$ cat src/rtl/imm_ext_ctrl_if.sv
// Decode-to-execute immediate handshake bundle.
// slave: the extender block; master: the decode/execute side driving it.
interface imm_ext_ctrl_if;
  logic        in_valid;
  logic        in_ready;
  logic [31:0] instruction;
  logic        flush;
  logic        out_valid;
  logic        out_ready;
  logic [31:0] out_imm;
  logic [1:0]  out_mode;

  modport slave (
    input  in_valid,
    input  instruction,
    input  flush,
    input  out_ready,
    output in_ready,
    output out_valid,
    output out_imm,
    output out_mode
  );

  modport master (
    output in_valid,
    output instruction,
    output flush,
    output out_ready,
    input  in_ready,
    input  out_valid,
    input  out_imm,
    input  out_mode
  );
endinterface

$ cat src/rtl/imm_ext_ctrl.sv
// MIPS immediate extender with a 2-entry in-order skid buffer.
// Ports: clk, rst_n (async, active low), bus (imm_ext_ctrl_if.slave),
// stall_cnt (16b stall counter, only when IMM_STATS_EN is defined).
module imm_ext_ctrl (
  input  logic          clk,
  input  logic          rst_n,
  imm_ext_ctrl_if.slave bus
`ifdef IMM_STATS_EN
  ,
  output logic [15:0]   stall_cnt
`endif
);

  typedef enum logic [1:0] {
    EMPTY = 2'd0,
    ONE   = 2'd1,
    FULL  = 2'd2
  } state_e;

  localparam logic [1:0] MODE_SIGN  = 2'd0;
  localparam logic [1:0] MODE_ZERO  = 2'd1;
  localparam logic [1:0] MODE_LUI   = 2'd2;
  localparam logic [1:0] MODE_SHAMT = 2'd3;

  state_e      state_q, state_d;
  logic [31:0] head_imm_q, head_imm_d;
  logic [1:0]  head_mode_q, head_mode_d;
  logic [31:0] tail_imm_q, tail_imm_d;
  logic [1:0]  tail_mode_q, tail_mode_d;

  logic        accept, pop;
  logic [5:0]  op;
  logic        is_zero, is_lui, is_shamt;
  logic [31:0] dec_imm;
  logic [1:0]  dec_mode;
  logic        unused_instr;

  assign accept = bus.in_valid && bus.in_ready;
  assign pop    = bus.out_valid && bus.out_ready;

  // Immediate decode
  assign op       = bus.instruction[31:26];
  assign is_zero  = (op == 6'h0C) || (op == 6'h0D)
                 || (op == 6'h0E);
  assign is_lui   = (op == 6'h0F);
  assign is_shamt = (op == 6'h00);
  assign unused_instr = ^bus.instruction[25:16];

  always_comb begin
    dec_mode = MODE_SIGN;
    dec_imm  = {{16{bus.instruction[15]}},
                bus.instruction[15:0]};
    unique case (1'b1)
      is_zero: begin
        dec_mode = MODE_ZERO;
        dec_imm  = {16'h0000, bus.instruction[15:0]};
      end
      is_lui: begin
        dec_mode = MODE_LUI;
        dec_imm  = {bus.instruction[15:0], 16'h0000};
      end
      is_shamt: begin
        dec_mode = MODE_SHAMT;
        dec_imm  = {27'b0, bus.instruction[10:6]};
      end
      default: begin
        dec_mode = MODE_SIGN;
        dec_imm  = {{16{bus.instruction[15]}},
                    bus.instruction[15:0]};
      end
    endcase
  end

  // FSM state register
  always_ff @(posedge clk or negedge rst_n) begin
    if (!rst_n) state_q <= EMPTY;
    else        state_q <= state_d;
  end

  // FSM next state; flush overrides everything
  always_comb begin
    state_d = state_q;
    if (bus.flush) begin
      state_d = EMPTY;
    end else begin
      unique case (state_q)
        EMPTY: if (accept) state_d = ONE;
        ONE: begin
          if (accept && !pop)      state_d = FULL;
          else if (pop && !accept) state_d = EMPTY;
        end
        FULL: if (pop) state_d = ONE;
        default: state_d = EMPTY;
      endcase
    end
  end

  // FSM outputs from registered state only
  always_comb begin
    bus.in_ready  = (state_q != FULL);
    bus.out_valid = (state_q != EMPTY);
  end

  // Entry storage: head is always the oldest entry
  always_comb begin
    head_imm_d  = head_imm_q;
    head_mode_d = head_mode_q;
    tail_imm_d  = tail_imm_q;
    tail_mode_d = tail_mode_q;
    if (!bus.flush) begin
      unique case (state_q)
        EMPTY: begin
          if (accept) begin
            head_imm_d  = dec_imm;
            head_mode_d = dec_mode;
          end
        end
        ONE: begin
          if (accept && pop) begin
            head_imm_d  = dec_imm;
            head_mode_d = dec_mode;
          end else if (accept) begin
            tail_imm_d  = dec_imm;
            tail_mode_d = dec_mode;
          end
        end
        FULL: begin
          if (pop) begin
            head_imm_d  = tail_imm_q;
            head_mode_d = tail_mode_q;
          end
        end
        default: ;
      endcase
    end
  end

  always_ff @(posedge clk or negedge rst_n) begin
    if (!rst_n) begin
      head_imm_q  <= 32'h0;
      head_mode_q <= MODE_SIGN;
      tail_imm_q  <= 32'h0;
      tail_mode_q <= MODE_SIGN;
    end else begin
      head_imm_q  <= head_imm_d;
      head_mode_q <= head_mode_d;
      tail_imm_q  <= tail_imm_d;
      tail_mode_q <= tail_mode_d;
    end
  end

  assign bus.out_imm  = head_imm_q;
  assign bus.out_mode = head_mode_q;

`ifdef IMM_STATS_EN
  // Saturating count of cycles the head waits on execute
  logic [15:0] stall_q, stall_d;

  always_comb begin
    stall_d = stall_q;
    if (bus.out_valid && !bus.out_ready
        && (stall_q != 16'hFFFF))
      stall_d = stall_q + 16'd1;
  end

  always_ff @(posedge clk or negedge rst_n) begin
    if (!rst_n) stall_q <= 16'h0;
    else        stall_q <= stall_d;
  end

  assign stall_cnt = stall_q;
`endif

endmodule

$ cat src/flat_wrapper.sv
// flat-port wrapper written by rule: the top's interface ports become plain ports
module imm_ext_ctrl_flat 
  (clk, rst_n, bus_in_valid, bus_instruction, bus_flush, bus_out_ready, bus_in_ready, bus_out_valid, bus_out_imm, bus_out_mode);
  imm_ext_ctrl_if bus_i ();
  input  logic clk;
  input  logic rst_n;
  input wire logic [$bits(bus_i.in_valid)-1:0] bus_in_valid;
  input wire logic [$bits(bus_i.instruction)-1:0] bus_instruction;
  input wire logic [$bits(bus_i.flush)-1:0] bus_flush;
  input wire logic [$bits(bus_i.out_ready)-1:0] bus_out_ready;
  output wire logic [$bits(bus_i.in_ready)-1:0] bus_in_ready;
  output wire logic [$bits(bus_i.out_valid)-1:0] bus_out_valid;
  output wire logic [$bits(bus_i.out_imm)-1:0] bus_out_imm;
  output wire logic [$bits(bus_i.out_mode)-1:0] bus_out_mode;
  assign bus_i.in_valid = bus_in_valid;
  assign bus_i.instruction = bus_instruction;
  assign bus_i.flush = bus_flush;
  assign bus_i.out_ready = bus_out_ready;
  assign bus_in_ready = bus_i.in_ready;
  assign bus_out_valid = bus_i.out_valid;
  assign bus_out_imm = bus_i.out_imm;
  assign bus_out_mode = bus_i.out_mode;
  imm_ext_ctrl u_core (.clk(clk), .rst_n(rst_n), .bus(bus_i));
endmodule
$ cat config.mk
export PLATFORM = asap7
export DESIGN_NAME = imm_ext_ctrl_flat
export DESIGN_NICKNAME = d
export VERILOG_FILES = /design/src/rtl/imm_ext_ctrl_if.sv /design/src/rtl/imm_ext_ctrl.sv /design/src/flat_wrapper.sv
export SDC_FILE = /design/constraint.sdc
export NUM_CORES = 1
export LEC_CHECK = 0
export BUFFER_PORTS_ARGS = -buffer_cell BUFx2_ASAP7_75t_R
export CAP_MARGIN = 20
export CORE_ASPECT_RATIO = 0.6
export CORE_MARGIN = 1.5
export CORE_UTILIZATION = 35
export CORNER = BC
export CTS_BUF_LIST = BUFx4_ASAP7_75t_R
export DETAILED_ROUTE_END_ITERATION = 10
export PLACE_DENSITY = 0.66
export SLEW_MARGIN = 20
export SYNTH_ARGS = -nofsm -noshare
export SYNTH_HDL_FRONTEND = slang
export SYNTH_SLANG_ARGS = --single-unit
$ cat constraint.sdc
# times in ps, capacitances in fF
create_clock -name clk -period 163 [get_ports clk]
set_input_delay 16.3 -clock clk [delete_from_list [all_inputs] [get_ports clk]]
set_output_delay 16.3 -clock clk [all_outputs]
set_load 2 [all_outputs]
$ cat asap7_excerpts/config.mk
# Excerpt of asap7/config.mk
# The design's config.mk overrides what is set with ?=.
export DONT_USE_CELLS          = *x1p*_ASAP7* *xp*_ASAP7*
export DONT_USE_CELLS          += SDF* ICG*
export MIN_ROUTING_LAYER       ?= M2
export MIN_CLK_ROUTING_LAYER   ?= M4
export MAX_ROUTING_LAYER       ?= M7
$ cat asap7_excerpts/tech.lef
# Excerpt of asap7/lef/asap7_tech_1x_201209.lef
LAYER M2
  TYPE ROUTING ;
  DIRECTION HORIZONTAL ;
  WIDTH 0.018 ;
  PITCH 0.045 0.036 ;
END M2
LAYER M3
  TYPE ROUTING ;
  DIRECTION VERTICAL ;
  PITCH 0.036 ;
  WIDTH 0.018 ;
END M3
LAYER M4
  TYPE ROUTING ;
  DIRECTION HORIZONTAL ;
  PITCH 0.048 ;
  WIDTH 0.024 ;
END M4
LAYER M5
  TYPE ROUTING ;
  DIRECTION VERTICAL ;
  PITCH 0.048 ;
  WIDTH 0.024 ;
END M5
LAYER M6
  TYPE ROUTING ;
  DIRECTION HORIZONTAL ;
  PITCH 0.064 ;
  WIDTH 0.032 ;
END M6
LAYER M7
  TYPE ROUTING ;
  DIRECTION VERTICAL ;
  PITCH 0.064 ;
  WIDTH 0.032 ;
  TYPE ROUTING ;
  DIRECTION VERTICAL ;
END M7
# Excerpt of asap7/lef/asap7sc7p5t_28_R_1x_220121a.lef
SITE asap7sc7p5t
  CLASS CORE ;
  SIZE 0.054 BY 0.270 ;
END asap7sc7p5t
$ cat asap7_excerpts/setRC.tcl
# Excerpt of asap7/setRC.tcl
# kohm/um and fF/um, for estimates until the routed wires are extracted.
set_layer_rc -layer M2 -resistance 4.62311E-02 -capacitance 1.84542E-01
set_layer_rc -layer M3 -resistance 3.63251E-02 -capacitance 1.53955E-01
set_layer_rc -layer M4 -resistance 2.03083E-02 -capacitance 1.89434E-01
set_layer_rc -layer M5 -resistance 1.93005E-02 -capacitance 1.71593E-01
set_layer_rc -layer M6 -resistance 1.18619E-02 -capacitance 1.76146E-01
set_layer_rc -layer M7 -resistance 1.25311E-02 -capacitance 1.47030E-01
set_wire_rc -signal -resistance 3.23151E-02 -capacitance 1.73323E-01
set_wire_rc -clock -resistance 5.13971E-02 -capacitance 1.44549E-01
$ cat asap7_excerpts/cells.lib
/* Parts of the Liberty data used for synthesis and timing (excerpt, values as in the source). It
   holds, for a selection of cell families, the type with the most total area after synthesis (run
   1). It also covers part of the worst setup path after layout (run 1). Some of that path's arcs
   have their delay table, with only the index points near the path's slews and loads. Of an arc's
   conditions, only those that set its delay on the path are kept. Units and nominal conditions, the
   same in each file, are given once. Other cells, attributes and tables are omitted. */
/* asap7/lib/NLDM/asap7sc7p5t_AO_RVT_FF_nldm_211120.lib.gz */
library (asap7sc7p5t_AO_RVT_FF_nldm_211120) {
  delay_model : table_lookup;
  capacitive_load_unit (1,ff);
  leakage_power_unit : "1pW";
  time_unit : "1ps";
  voltage_unit : "1V";
  nom_temperature : 0;
  nom_voltage : 0.77;
  operating_conditions (PVT_0P77V_0C) {
    process : 1;
    temperature : 0;
    voltage : 0.77;
  }
  lu_table_template (delay_template_7x7_x1) {
    variable_1 : input_net_transition;
    variable_2 : total_output_net_capacitance;
  }
  cell (AOI21x1_ASAP7_75t_R) {
    area : 0.11664;
    pin (Y) {
      direction : output;
      function : "(!A1 * !B) + (!A2 * !B)";
      max_capacitance : 23.04;
      timing () {
        related_pin : "B";
        timing_sense : negative_unate;
        timing_type : combinational;
        when : "(A1 * !A2)";
        cell_rise (delay_template_7x7_x1) {
          index_1 ("5, 10");
          index_2 ("0.72, 1.44, 2.88");
          values ( \
            "7.57425, 9.47029, 13.229", \
            "9.04459, 10.9626, 14.6989" \
          );
        }
      }
    }
    pin (A1) {
      direction : input;
      capacitance : 1.23979;
    }
    pin (A2) {
      direction : input;
      capacitance : 1.08977;
    }
    pin (B) {
      direction : input;
      capacitance : 1.24162;
    }
  }
  cell (AOI221x1_ASAP7_75t_R) {
    area : 0.20412;
    leakage_power () {
      value : 61.2019;
    }
    pin (Y) {
      direction : output;
      function : "(!A1 * !B1 * !C) + (!A1 * !B2 * !C) + (!A2 * !B1 * !C) + (!A2 * !B2 * !C)";
      max_capacitance : 46.08;
    }
    pin (A1) {
      direction : input;
      capacitance : 0.975663;
    }
    pin (A2) {
      direction : input;
      capacitance : 0.929709;
    }
    pin (B1) {
      direction : input;
      capacitance : 0.978058;
    }
    pin (B2) {
      direction : input;
      capacitance : 0.937198;
    }
    pin (C) {
      direction : input;
      capacitance : 0.953341;
    }
  }
}
/* asap7/lib/NLDM/asap7sc7p5t_INVBUF_RVT_FF_nldm_220122.lib.gz */
library (asap7sc7p5t_INVBUF_RVT_FF_nldm_211120) {
  cell (INVx1_ASAP7_75t_R) {
    area : 0.04374;
    leakage_power () {
      value : 32.6162;
    }
    pin (Y) {
      direction : output;
      function : "!A";
      max_capacitance : 46.08;
    }
    pin (A) {
      direction : input;
      capacitance : 0.683716;
    }
  }
}
/* asap7/lib/NLDM/asap7sc7p5t_SIMPLE_RVT_FF_nldm_211120.lib.gz */
library (asap7sc7p5t_SIMPLE_RVT_FF_nldm_250407) {
  lu_table_template (delay_template_7x7) {
    variable_1 : input_net_transition;
    variable_2 : total_output_net_capacitance;
  }
  cell (AND2x4_ASAP7_75t_R) {
    area : 0.1458;
    pin (Y) {
      direction : output;
      function : "(A * B)";
      max_capacitance : 184.32;
      timing () {
        related_pin : "B";
        timing_sense : positive_unate;
        timing_type : combinational;
        cell_fall (delay_template_7x7) {
          index_1 ("10, 20");
          index_2 ("2.88, 5.76");
          values ( \
            "15.0591, 17.2763", \
            "18.1853, 20.4022" \
          );
        }
      }
    }
    pin (A) {
      direction : input;
      capacitance : 1.12829;
    }
    pin (B) {
      direction : input;
      capacitance : 1.0873;
    }
  }
  cell (AND5x1_ASAP7_75t_R) {
    area : 0.11664;
    cell_leakage_power : 56.8964;
    leakage_power () {
      value : 56.8964;
    }
    pin (Y) {
      direction : output;
      function : "(A * B * C * D * E)";
      max_capacitance : 368.64;
    }
    pin (A) {
      direction : input;
      capacitance : 0.565781;
    }
    pin (B) {
      direction : input;
      capacitance : 0.521039;
    }
    pin (C) {
      direction : input;
      capacitance : 0.519626;
    }
    pin (D) {
      direction : input;
      capacitance : 0.519304;
    }
    pin (E) {
      direction : input;
      capacitance : 0.560405;
    }
  }
  cell (NAND2x2_ASAP7_75t_R) {
    area : 0.1458;
    pin (Y) {
      direction : output;
      function : "(!A) + (!B)";
      max_capacitance : 92.16;
      timing () {
        related_pin : "B";
        timing_sense : negative_unate;
        timing_type : combinational;
        cell_fall (delay_template_7x7) {
          index_1 ("10, 20");
          index_2 ("1.44, 2.88");
          values ( \
            "6.33679, 8.18775", \
            "7.66387, 10.1078" \
          );
        }
      }
    }
    pin (A) {
      direction : input;
      capacitance : 2.09909;
    }
    pin (B) {
      direction : input;
      capacitance : 2.22176;
    }
  }
  cell (OR3x1_ASAP7_75t_R) {
    area : 0.08748;
    cell_leakage_power : 72.8067;
    leakage_power () {
      value : 72.8067;
    }
    pin (Y) {
      direction : output;
      function : "(A) + (B) + (C)";
      max_capacitance : 46.08;
    }
    pin (A) {
      direction : input;
      capacitance : 0.653695;
    }
    pin (B) {
      direction : input;
      capacitance : 0.613187;
    }
    pin (C) {
      direction : input;
      capacitance : 0.646268;
    }
  }
}
/* asap7/lib/NLDM/asap7sc7p5t_SEQ_RVT_FF_nldm_220123.lib */
library (asap7sc7p5t_SEQ_RVT_FF_nldm_220123) {
  lu_table_template (delay_template_7x7) {
    variable_1 : input_net_transition;
    variable_2 : total_output_net_capacitance;
  }
  cell (DFFASRHQNx1_ASAP7_75t_R) {
    area : 0.37908;
    leakage_power () {
      value : 190.671;
    }
    pin (QN) {
      direction : output;
      function : "IQN";
      max_capacitance : 46.08;
      timing () {
        related_pin : "CLK";
        timing_sense : non_unate;
        timing_type : rising_edge;
        cell_rise (delay_template_7x7) {
          index_1 ("10, 20, 40");
          index_2 ("1.44, 2.88");
          values ( \
            "42.001, 47.8334", \
            "44.7092, 50.5411", \
            "48.6359, 54.4694" \
          );
        }
      }
    }
    pin (CLK) {
      direction : input;
      capacitance : 0.503152;
    }
    pin (D) {
      direction : input;
      capacitance : 0.623429;
    }
    pin (RESETN) {
      direction : input;
      capacitance : 0.802909;
    }
    pin (SETN) {
      direction : input;
      capacitance : 1.16446;
    }
    ff (IQN,IQNN) {
      clear : "!SETN";
      clocked_on : "CLK";
      next_state : "!D";
      preset : "!RESETN";
    }
  }
}
-- The excerpt's cells in the synthesized netlist (run 1)
- instances and area (cell ; number ; area of all instances (sq um)):
    DFFASRHQNx1 ; 70 ; 26.536
    AOI221x1 ; 26 ; 5.307
    AOI21x1 ; 42 ; 4.899
    AND5x1 ; 27 ; 3.149
    OR3x1 ; 30 ; 2.624
    INVx1 ; 55 ; 2.406
    NAND2x2 ; 1 ; 0.146
    other types (24) ; 140 ; 14.493
    total ; 391 ; 59.559

-- Cell delays on the worst setup path of the routed design (run 1)
Loads are pin plus wire capacitance. Wire resistance can move a delay away from a plain table lookup.
- path type: register to register
- launch clock arrival: 47.4 ps
- arc by arc (cell ; arc ; edges ; wire delay to the input (ps) ; input slew (ps) ; fanout ; load (fF) ; arc delay (ps) ; output arrival (ps)):
    DFFASRHQNx1 ; CLK -> QN ; rise -> rise ; 0.0 ; 18.8 ; 2 ; 1.79 ; 45.8 ; 93.2
    BUFx3 ; A -> Y ; rise -> rise ; 0.1 ; 20.8 ; 3 ; 3.91 ; 18.6 ; 111.9
    NAND2x2 ; B -> Y ; rise -> fall ; 0.2 ; 11.5 ; 3 ; 2.44 ; 7.8 ; 119.9
    OR4x2 ; A -> Y ; fall -> fall ; 0.3 ; 10.4 ; 4 ; 6.96 ; 38.4 ; 158.6
    BUFx6f ; A -> Y ; fall -> fall ; 2.1 ; 29.0 ; 8 ; 10.86 ; 21.0 ; 181.6
    AND2x4 ; B -> Y ; fall -> fall ; 3.3 ; 18.0 ; 1 ; 1.41 ; 16.4 ; 201.3
    AOI21x1 ; B -> Y ; fall -> rise ; 0.2 ; 5.6 ; 1 ; 0.77 ; 7.9 ; 209.3
- arrival: 209.4 ps
- data required time: 196.0 ps
- slack: -13.4 ps

==> results of run 1 <==
==> cell families (layout without fill, tap and decap cells) <==
| group | after synthesis | after routing | synth area share |
|---|---|---|---|
| and+or+nand+nor | 122 | 122 | 0.196 |
| buffers and inverters | 94 | 208 | 0.106 |
| AOI/OAI and AO/OA | 104 | 104 | 0.252 |
| DFF | 70 | 70 | 0.446 |
| other | 1 | 70 | 0.000734 |
==> Yosys cell counts <==
| master | instances | share of area |
|---|---|---|
| OAI22x1 | 6 | 0.015 |
| OR3x1 | 30 | 0.044 |
| AOI221x1 | 26 | 0.089 |
| NAND2x2 | 1 | 0.0024 |
| OA211x2 | 5 | 0.0098 |
| AOI21x1 | 42 | 0.082 |
| OR4x1 | 2 | 0.0034 |
| AO31x2 | 1 | 0.0039 |
| OAI21x1 | 3 | 0.0059 |
| BUFx2 | 25 | 0.031 |
| BUFx6f | 5 | 0.012 |
| OR2x2 | 3 | 0.0044 |
| OA22x2 | 2 | 0.0049 |
| INVx1 | 55 | 0.040 |
| AND4x2 | 1 | 0.0020 |
| AND4x1 | 1 | 0.0017 |
| BUFx3 | 5 | 0.0073 |
| AOI22x1 | 10 | 0.024 |
| DFFASRHQNx1 | 70 | 0.45 |
| BUFx12f | 3 | 0.013 |
| BUFx4f | 1 | 0.0020 |
| NOR2x2 | 1 | 0.0024 |
| AO21x1 | 2 | 0.0029 |
| TIEHIx1 | 1 | 0.00073 |
| AND3x1 | 11 | 0.016 |
| NAND2x1 | 7 | 0.010 |
| AOI211x1 | 2 | 0.0059 |
| NOR2x1 | 4 | 0.0059 |
| OA21x2 | 5 | 0.0086 |
| AND5x1 | 27 | 0.053 |
| AND2x2 | 34 | 0.050 |
==> path summary, 6_finish.rpt <==
check                                        endpoint  slack (ps)
worst max-delay path            u_core.tail_imm_q[13]         -13
min in group asynchronous       u_core.tail_imm_q[19]           8
worst max register to register  u_core.tail_imm_q[13]         -13
worst min-delay path            u_core.tail_imm_q[23]           1
max in group asynchronous       u_core.tail_mode_q[1]         124
worst min register to register  u_core.tail_imm_q[31]          38
==> worst max-delay path, delay by kind of cell, from the launching register on <==
| family | cells | cell delay (ps) |
|---|---|---|
| AOI/OAI and AO/OA | 1 | 8 |
| buffers and inverters | 2 | 40 |
| DFF | 1 | 46 |
| and+or+nand+nor | 3 | 63 |
==> timing repair <==
item                                    CTS  global route
gates resized for setup                  33             7
hold endpoints to repair                 65             1
cloned                                    3             0
pin swaps                                 9             2
hold buffers                             22             1
setup buffers                             4             5
endpoints found under the setup margin   71            69
==> per-stage QoR <==
| stage | util | std cells | power [mW] |
|---|---|---|---|
| final | 0.472 | 646 | 1.94 |
| after global routing | 0.472 | 646 | 2.00 |
| after CTS | 0.467 | 640 | 1.94 |
| after detailed placement | 0.435 | 595 | 1.50 |
| after global placement | 0.435 | 595 | 1.49 |
| after floorplan | - | 460 | 1.34 |
==> registers in the layout (all words and copies together), names as in the netlist <==
signal / flops
u_core.state_q: 2
u_core.bus.out_imm: 32
u_core.bus.out_mode: 2
u_core.tail_mode_q: 2
u_core.tail_imm_q: 32
==> power by group through the flow <==
stage / clock network [mW] / logic, mW / registers (mW)
finish: 0.416 / 0.635 / 0.890
global route: 0.438 / 0.668 / 0.899
CTS: 0.418 / 0.630 / 0.890
detailed placement: 0 / 0.590 / 0.907
global placement: 0 / 0.583 / 0.905
floorplan: 0 / 0.448 / 0.890
==> final cells by class <==
class                      instances  area, um2
sequential                        70       26.5
clock buffer                      10       1.02
multi-input combinational        226       28.4
tie                               70       3.06
clock inverter                     6      0.452
tap                               72       2.10
fill                             826       86.3
inverter                          55       2.41
timing repair buffer             137       13.0
==> metal layers <==
layer / up-vias / GRT usage / part of all wire
M1: 1679 / - / -
M2: 2665 / 0.183 / 0.41
M3: 374 / 0.127 / 0.43
M4: 44 / 0.0275 / 0.13
M5: 0 / 0.0153 / 0.030
M6: 0 / 0 / 0
M7: - / 0 / 0
==> results.toml, run 1 <==
[run_status]
status = "complete, but fails checks"
violations = "setup timing"

[placed_design]
detailed_place_hpwl_um = 1100
dpl_cell_area_um2 = 71.0
dpl_worst_slack_ps = -5.86
gp_congestion = 0.554
buffer_ports.inserted = 62

[setup_path]
critPathMaxFanout = 8
endpoint_kind = "flop"
r2r-start = "u_core.state_q[1]"
startpoint_type = "flop"
crit_start = "u_core.state_q[1]"
path_class = "reg2reg"
cp_slowest_cell = "DFFASRHQNx1"
ff2ff_path_depth = 6
crit_arrival_ps = 209
cp_cell_sequence = "BUFx3 -> NAND2x2 -> OR4x2 -> BUFx6f -> AND2x4 -> AOI21x1"
cp.required_ps = 196
cpPeakStageDelay_ps = 46

[job]
max_cap_violations = 0

[pwr]
power_density_nw_per_um2 = 25200
ir_drop_v = 0.00570
leakagePower_nw = 42.7
combPwrFrac = 0.327
internal_power_mw = 1.28
swShare = 0.339
p_sw_mw = 0.659
p_seq_frac = 0.459
clock_power_share = 0.214

[detailed_routing]
ant_nets = 0
wl_m3_um = 652
wl_m4_um = 194
drtIter0Drc = 117
m2_length_um = 612
routed_wl_um = 1510
wl_per_cell_um = 2.33
vias = 4762
firstDrtPassIters = 3
drc = 0
vias_per_cell = 7.37

[yosys]
synthCells = 391
yosys_warnings = 1
ys_seq_area_frac = 0.446
yosysUniqueCellTypes = 31
synth_area_um2 = 59.6
avgSynthCellArea_um2 = 0.152
synth-seq-cells = 70

[clock_network]
cts.sinks = 70
clockBufferDepth = 2
cts_tree = "done"
clk_pin_slew_worst_paths_ps = 19
numCtsBuffers = 9
htreeDepth = 3
clk_latency_ps = 47
root_buffer = "BUFx4"

[timing]
slew_violations = 0
relSlewSlack = 0.811
hold_viol_final = 0
period_share = 1.08
tns_ps = -554
worst_slack_ps = -13.4
fmax_ghz = 5.67
min_period_ps = 176
clock_skew_ps = 3.23
holdWs_ps = 1.38
tightest_slew_ps = 60.6
setup_viol = 69
rsz0062_at_grt = "true"

[global_routing]
gr-total-overflow = 0
grt_pass1_vias = 4286
grt_pass1_wl_um = 2330
track_usage = 0.0719
grt_max_degree = 28

[worst_hold_path]
hp-start = "bus_instruction[7]"
hold_path_class = "in2reg"
whs_path_depth = 4

[finish]
drive_gt1_frac = 0.366
diodes = 0
fin_nets = 606
layout_common_cells = "BUFx2 (82), DFFASRHQNx1 (70), TIEHIx1 (70)"
final_cell_area_um2 = 77.0
final_common_cell = "BUFx2"
areaGrowthSynthToFinish_pct = 29.2

[floorplan]
dieArea_um2 = 260
rows = 36
start_util = 0.365
die_h_um = 13.1
die_w_um = 19.8
ios = 73
coreArea_um2 = 163
Power figures use the tool's default switching activity.
==> inputs of run 2 (changes only) <==
Settings changed: GPL_TIMING_DRIVEN from default to 0.
==> results.toml, run 2 (synthesized netlist as in run 1, its figures left out) <==
[run_status]
status = "complete, but fails checks"
violations = "setup timing"

[timing]
hold_viol_final = 0
period_share = 1.09
clock_skew_ps = 3.76
worst_slack_ps = -15.0
fmax_ghz = 5.62
rsz0062_at_grt = "true"
tns_ps = -596
relSlewSlack = 0.780
setup_viol = 69
tightest_slew_ps = 70.3
slew_violations = 0
holdWs_ps = 0.554
min_period_ps = 178

[detailed_routing]
firstDrtPassIters = 3
vias = 4804
wl_m3_um = 681
ant_nets = 0
wl_m4_um = 197
drtIter0Drc = 78
drc = 0
vias_per_cell = 7.33
m2_length_um = 634
routed_wl_um = 1560
wl_per_cell_um = 2.37

[clock_network]
numCtsBuffers = 9
clk_latency_ps = 48
clk_pin_slew_worst_paths_ps = 18
htreeDepth = 3
clockBufferDepth = 2
root_buffer = "BUFx4"
cts.sinks = 70
cts_tree = "done"

[global_routing]
grt_pass1_wl_um = 2360
grt_max_degree = 71
gr-total-overflow = 0
track_usage = 0.0727
grt_pass1_vias = 4413

[placed_design]
dpl_worst_slack_ps = -25.0
dpl_cell_area_um2 = 70.8
buffer_ports.inserted = 61
gp_congestion = 0.560
detailed_place_hpwl_um = 1130

[finish]
diodes = 0
drive_gt1_frac = 0.377
final_cell_area_um2 = 77.9
nFillCells = 824
fin_nets = 615
final_common_cell = "BUFx2"
areaGrowthSynthToFinish_pct = 30.8
layout_common_cells = "BUFx2 (99), DFFASRHQNx1 (70), TIEHIx1 (70)"

[setup_path]
path_buf_inv = 2
cp_cell_sequence = "BUFx6f -> OR4x2 -> BUFx6f -> AND2x4 -> AOI21x1"
cpPeakStageDelay_ps = 47
path_class = "reg2reg"
r2r-start = "u_core.state_q[0]"
r2r_end = "u_core.tail_imm_q[30]"
startpoint_type = "flop"
endpoint_kind = "flop"
ff2ff_path_depth = 5
crit_family = "simple AND/OR/NAND/NOR gates"
crit_arrival_ps = 212
cp_common_cell = "BUFx6f"
reg2reg_slack_ps = -15
cp.depth = 5
cp.required_ps = 197
critPathMaxFanout = 10
cp_slowest_cell = "DFFASRHQNx1"

[worst_hold_path]
min_to = "u_core.tail_imm_q[25]"
hold_path_class = "in2reg"
hp-start = "bus_instruction[9]"
whs_path_depth = 4

[pwr]
leakagePower_nw = 43.5
ir_drop_v = 0.00623
power_density_nw_per_um2 = 25100
power_mw = 1.95

[floorplan]
dieArea_um2 = 260
die_h_um = 13.1
ios = 73
coreArea_um2 = 163
die_w_um = 19.8
rows = 36
start_util = 0.365

[job]
max_cap_violations = 0
[run 2: how the worst max path moves through the flow]
stage                       from                endpoint  slack (ps)
2_1_floorplan  u_core.state_q[1]  u_core.bus.out_imm[16]         -11
3_3_place_gp   u_core.state_q[1]  u_core.bus.out_imm[19]         -22
3_5_place_dp   u_core.state_q[1]  u_core.bus.out_imm[20]         -25
4_1_cts        u_core.state_q[0]  u_core.bus.out_imm[20]         -13
5_1_grt        u_core.state_q[1]    u_core.tail_imm_q[5]         -19
6_report       u_core.state_q[0]   u_core.tail_imm_q[30]         -15
[run 2: power breakdown]
group	internal [mW]	switching, mW	total [mW]
sequential	0.785	0.104	0.889
clock	0.166	0.252	0.418
combinational	0.338	0.306	0.644
[run 2: per-layer routing]
metal,track usage,vias to the layer above,part of all wire
M1,-,1697,-
M2,0.186,2704,0.41
M3,0.129,356,0.44
M4,0.0277,47,0.13
M5,0.0138,0,0.026
M6,0,0,0
M7,0,-,0
[run 2: timing repair]
item                                    CTS  global route
gates resized for setup                  29            15
hold buffers                             21             5
endpoints found under the hold margin    43            18
setup buffers                            16             1
cloned                                    1             2
endpoints found under the setup margin   70            70
pin swaps                                 4             9
[run 2: tightest hold or removal path, stage by stage]
cell	delay [ps]
BUFx2	10
BUFx2	14
AOI21x1	13
AOI21x1	7
[run 2: area by class of cell]
cell class / count / area [um2] / share of cell area
well taps: 72 / 2.10 / 0.0270
repair buffers: 109 / 9.35 / 0.120
plain buffers: 37 / 4.64 / 0.0595
inverters: 55 / 2.43 / 0.0313
tie cells: 70 / 3.06 / 0.0393
clock buffers: 10 / 1.02 / 0.0131
flip-flops and latches: 70 / 26.5 / 0.341
clock inverters: 6 / 0.452 / 0.00580
multi-input cells: 226 / 28.3 / 0.363
[run 2: per-stage QoR]
stage | utilization | std cells
finish | 0.477 | 655
detailed placement | 0.433 | 593
global placement | 0.433 | 593
floorplan | - | 460
global route | 0.477 | 655
CTS | 0.467 | 646
==> inputs of run 3 (changes only) <==
Settings changed: CTS_BUF_LIST BUFx4_ASAP7_75t_R to BUFx8_ASAP7_75t_R.
==> results.toml, run 3 (synthesized netlist as in run 1, its figures left out) <==
[clock_network]
cts_tree = "done"
htreeDepth = 3
clk_latency_ps = 40
cts.sinks = 70
clockBufferDepth = 2
numCtsBuffers = 9
clk_pin_slew_worst_paths_ps = 12
root_buffer = "BUFx8"

[floorplan]
ios = 73
die_h_um = 13.1
dieArea_um2 = 260
die_w_um = 19.8
coreArea_um2 = 163
start_util = 0.365
rows = 36

[setup_path]
ff2ff_path_depth = 5
cp.required_ps = 189
endpoint_kind = "flop"
crit_arrival_ps = 203
reg2reg_slack_ps = -15
r2r-start = "u_core.state_q[0]"
startpoint_type = "flop"
r2r_end = "u_core.tail_imm_q[13]"
path_class = "reg2reg"
critPathMaxFanout = 10

[run_status]
violations = "setup timing"
status = "complete, but fails checks"

[worst_hold_path]
min_to = "u_core.tail_imm_q[18]"
whs_path_depth = 3
hp-start = "bus_instruction[2]"
hold_path_class = "in2reg"

[detailed_routing]
firstDrtPassIters = 4
ant_nets = 0
wl_per_cell_um = 2.37
drc = 0
vias = 4708
drtIter0Drc = 90
routed_wl_um = 1530
vias_per_cell = 7.30

[finish]
areaGrowthSynthToFinish_pct = 30.1
final_common_cell = "BUFx2"
drive_gt1_frac = 0.361
stdcell_count = 645
layout_common_cells = "BUFx2 (95), DFFASRHQNx1 (70), TIEHIx1 (70)"
final_cell_area_um2 = 77.5
nFillCells = 823
fin_nets = 605
diodes = 0

[timing]
setup_viol = 70
rsz0062_at_grt = "true"
relSlewSlack = 0.780
clock_skew_ps = 2.04
slew_violations = 0
tightest_slew_ps = 70.3
fmax_ghz = 5.63
period_share = 1.09
worst_slack_ps = -14.7
tns_ps = -572
min_period_ps = 178
hold_viol_final = 0

[placed_design]
gp_congestion = 0.560
dpl_cell_area_um2 = 70.8
detailed_place_hpwl_um = 1130
place_inst = 593
buffer_ports.inserted = 61

[global_routing]
gr-total-overflow = 0
track_usage = 0.0716
grt_pass1_wl_um = 2330
grt_max_degree = 71
grt_pass1_vias = 4312

[pwr]
swShare = 0.321
clock_power_share = 0.267
ir_drop_v = 0.00694
power_mw = 2.08
power_density_nw_per_um2 = 26900
combPwrFrac = 0.303
p_seq_frac = 0.429
leakagePower_nw = 42.9
internal_power_mw = 1.41
p_sw_mw = 0.668

[job]
max_cap_violations = 0
-- run 3: cell count changes in the layout (fill, tap and decap cells not counted), sizes merged --
cell,before,now
BUF,156,146
-- run 3: how the worst max path moves through the flow --
stage / from / to
3_3_place_gp: u_core.state_q[1] / u_core.bus.out_imm[19]
3_5_place_dp: u_core.state_q[1] / u_core.bus.out_imm[20]
2_1_floorplan: u_core.state_q[1] / u_core.bus.out_imm[16]
6_report: u_core.state_q[0] / u_core.tail_imm_q[13]
4_1_cts: u_core.state_q[0] / u_core.tail_imm_q[31]
5_1_grt: u_core.state_q[0] / u_core.tail_imm_q[5]
-- run 3: critical path, cell delays in order, from the launching register on --
cell and delay (ps):
DFFASRHQNx1 50, BUFx6f 20, OR4x2 41, BUFx6f 22, AND2x4 17, AOI21x1 8
-- run 3: cell type report --
| cell class | count | area [um2] | share of cell area |
|---|---|---|---|
| Buffer | 37 | 4.45 | 0.0574 |
| Clock buffer | 10 | 1.75 | 0.0226 |
| Clock inverter | 6 | 0.437 | 0.00565 |
| Inverter | 55 | 2.43 | 0.0314 |
| Multi-Input combinational cell | 226 | 28.2 | 0.364 |
| Sequential cell | 70 | 26.5 | 0.343 |
| Tap cell | 72 | 2.10 | 0.0271 |
| Tie cell | 70 | 3.06 | 0.0395 |
| Timing Repair Buffer | 99 | 8.51 | 0.110 |
-- run 3: what timing repair did --
action / CTS / global route
setup buffers: 14 / 4
hold endpoints to repair: 13 / 11
resized for setup: 16 / 10
setup endpoints to repair: 70 / 71
cloned: 0 / 2
hold buffers: 13 / 3
pin swaps: 4 / 7
-- run 3: per-stage QoR --
stage | worst slack, ps | util | hold slack, ps
floorplan | -11.1 | - | -0.603
global placement | -22.4 | 0.433 | 37.1
detailed placement | -25.0 | 0.433 | 37.9
CTS | -14.0 | 0.464 | 0.119
global route | -18.0 | 0.475 | 1.05
finish | -14.7 | 0.475 | 0.881
-- run 3: routing by layer --
metal  global-route usage  wire (um)
M6                      0          0
M5                 0.0140         42
M7                      0          0
M2                  0.184        644
M4                 0.0274        179
M3                  0.126        660
-- run 3: power groups by stage --
stage	clock network, mW	registers, mW	logic, mW
floorplan	0	0.890	0.448
global placement	0	0.905	0.585
detailed placement	0	0.908	0.591
CTS	0.560	0.896	0.618
global route	0.579	0.902	0.663
finish	0.557	0.893	0.631
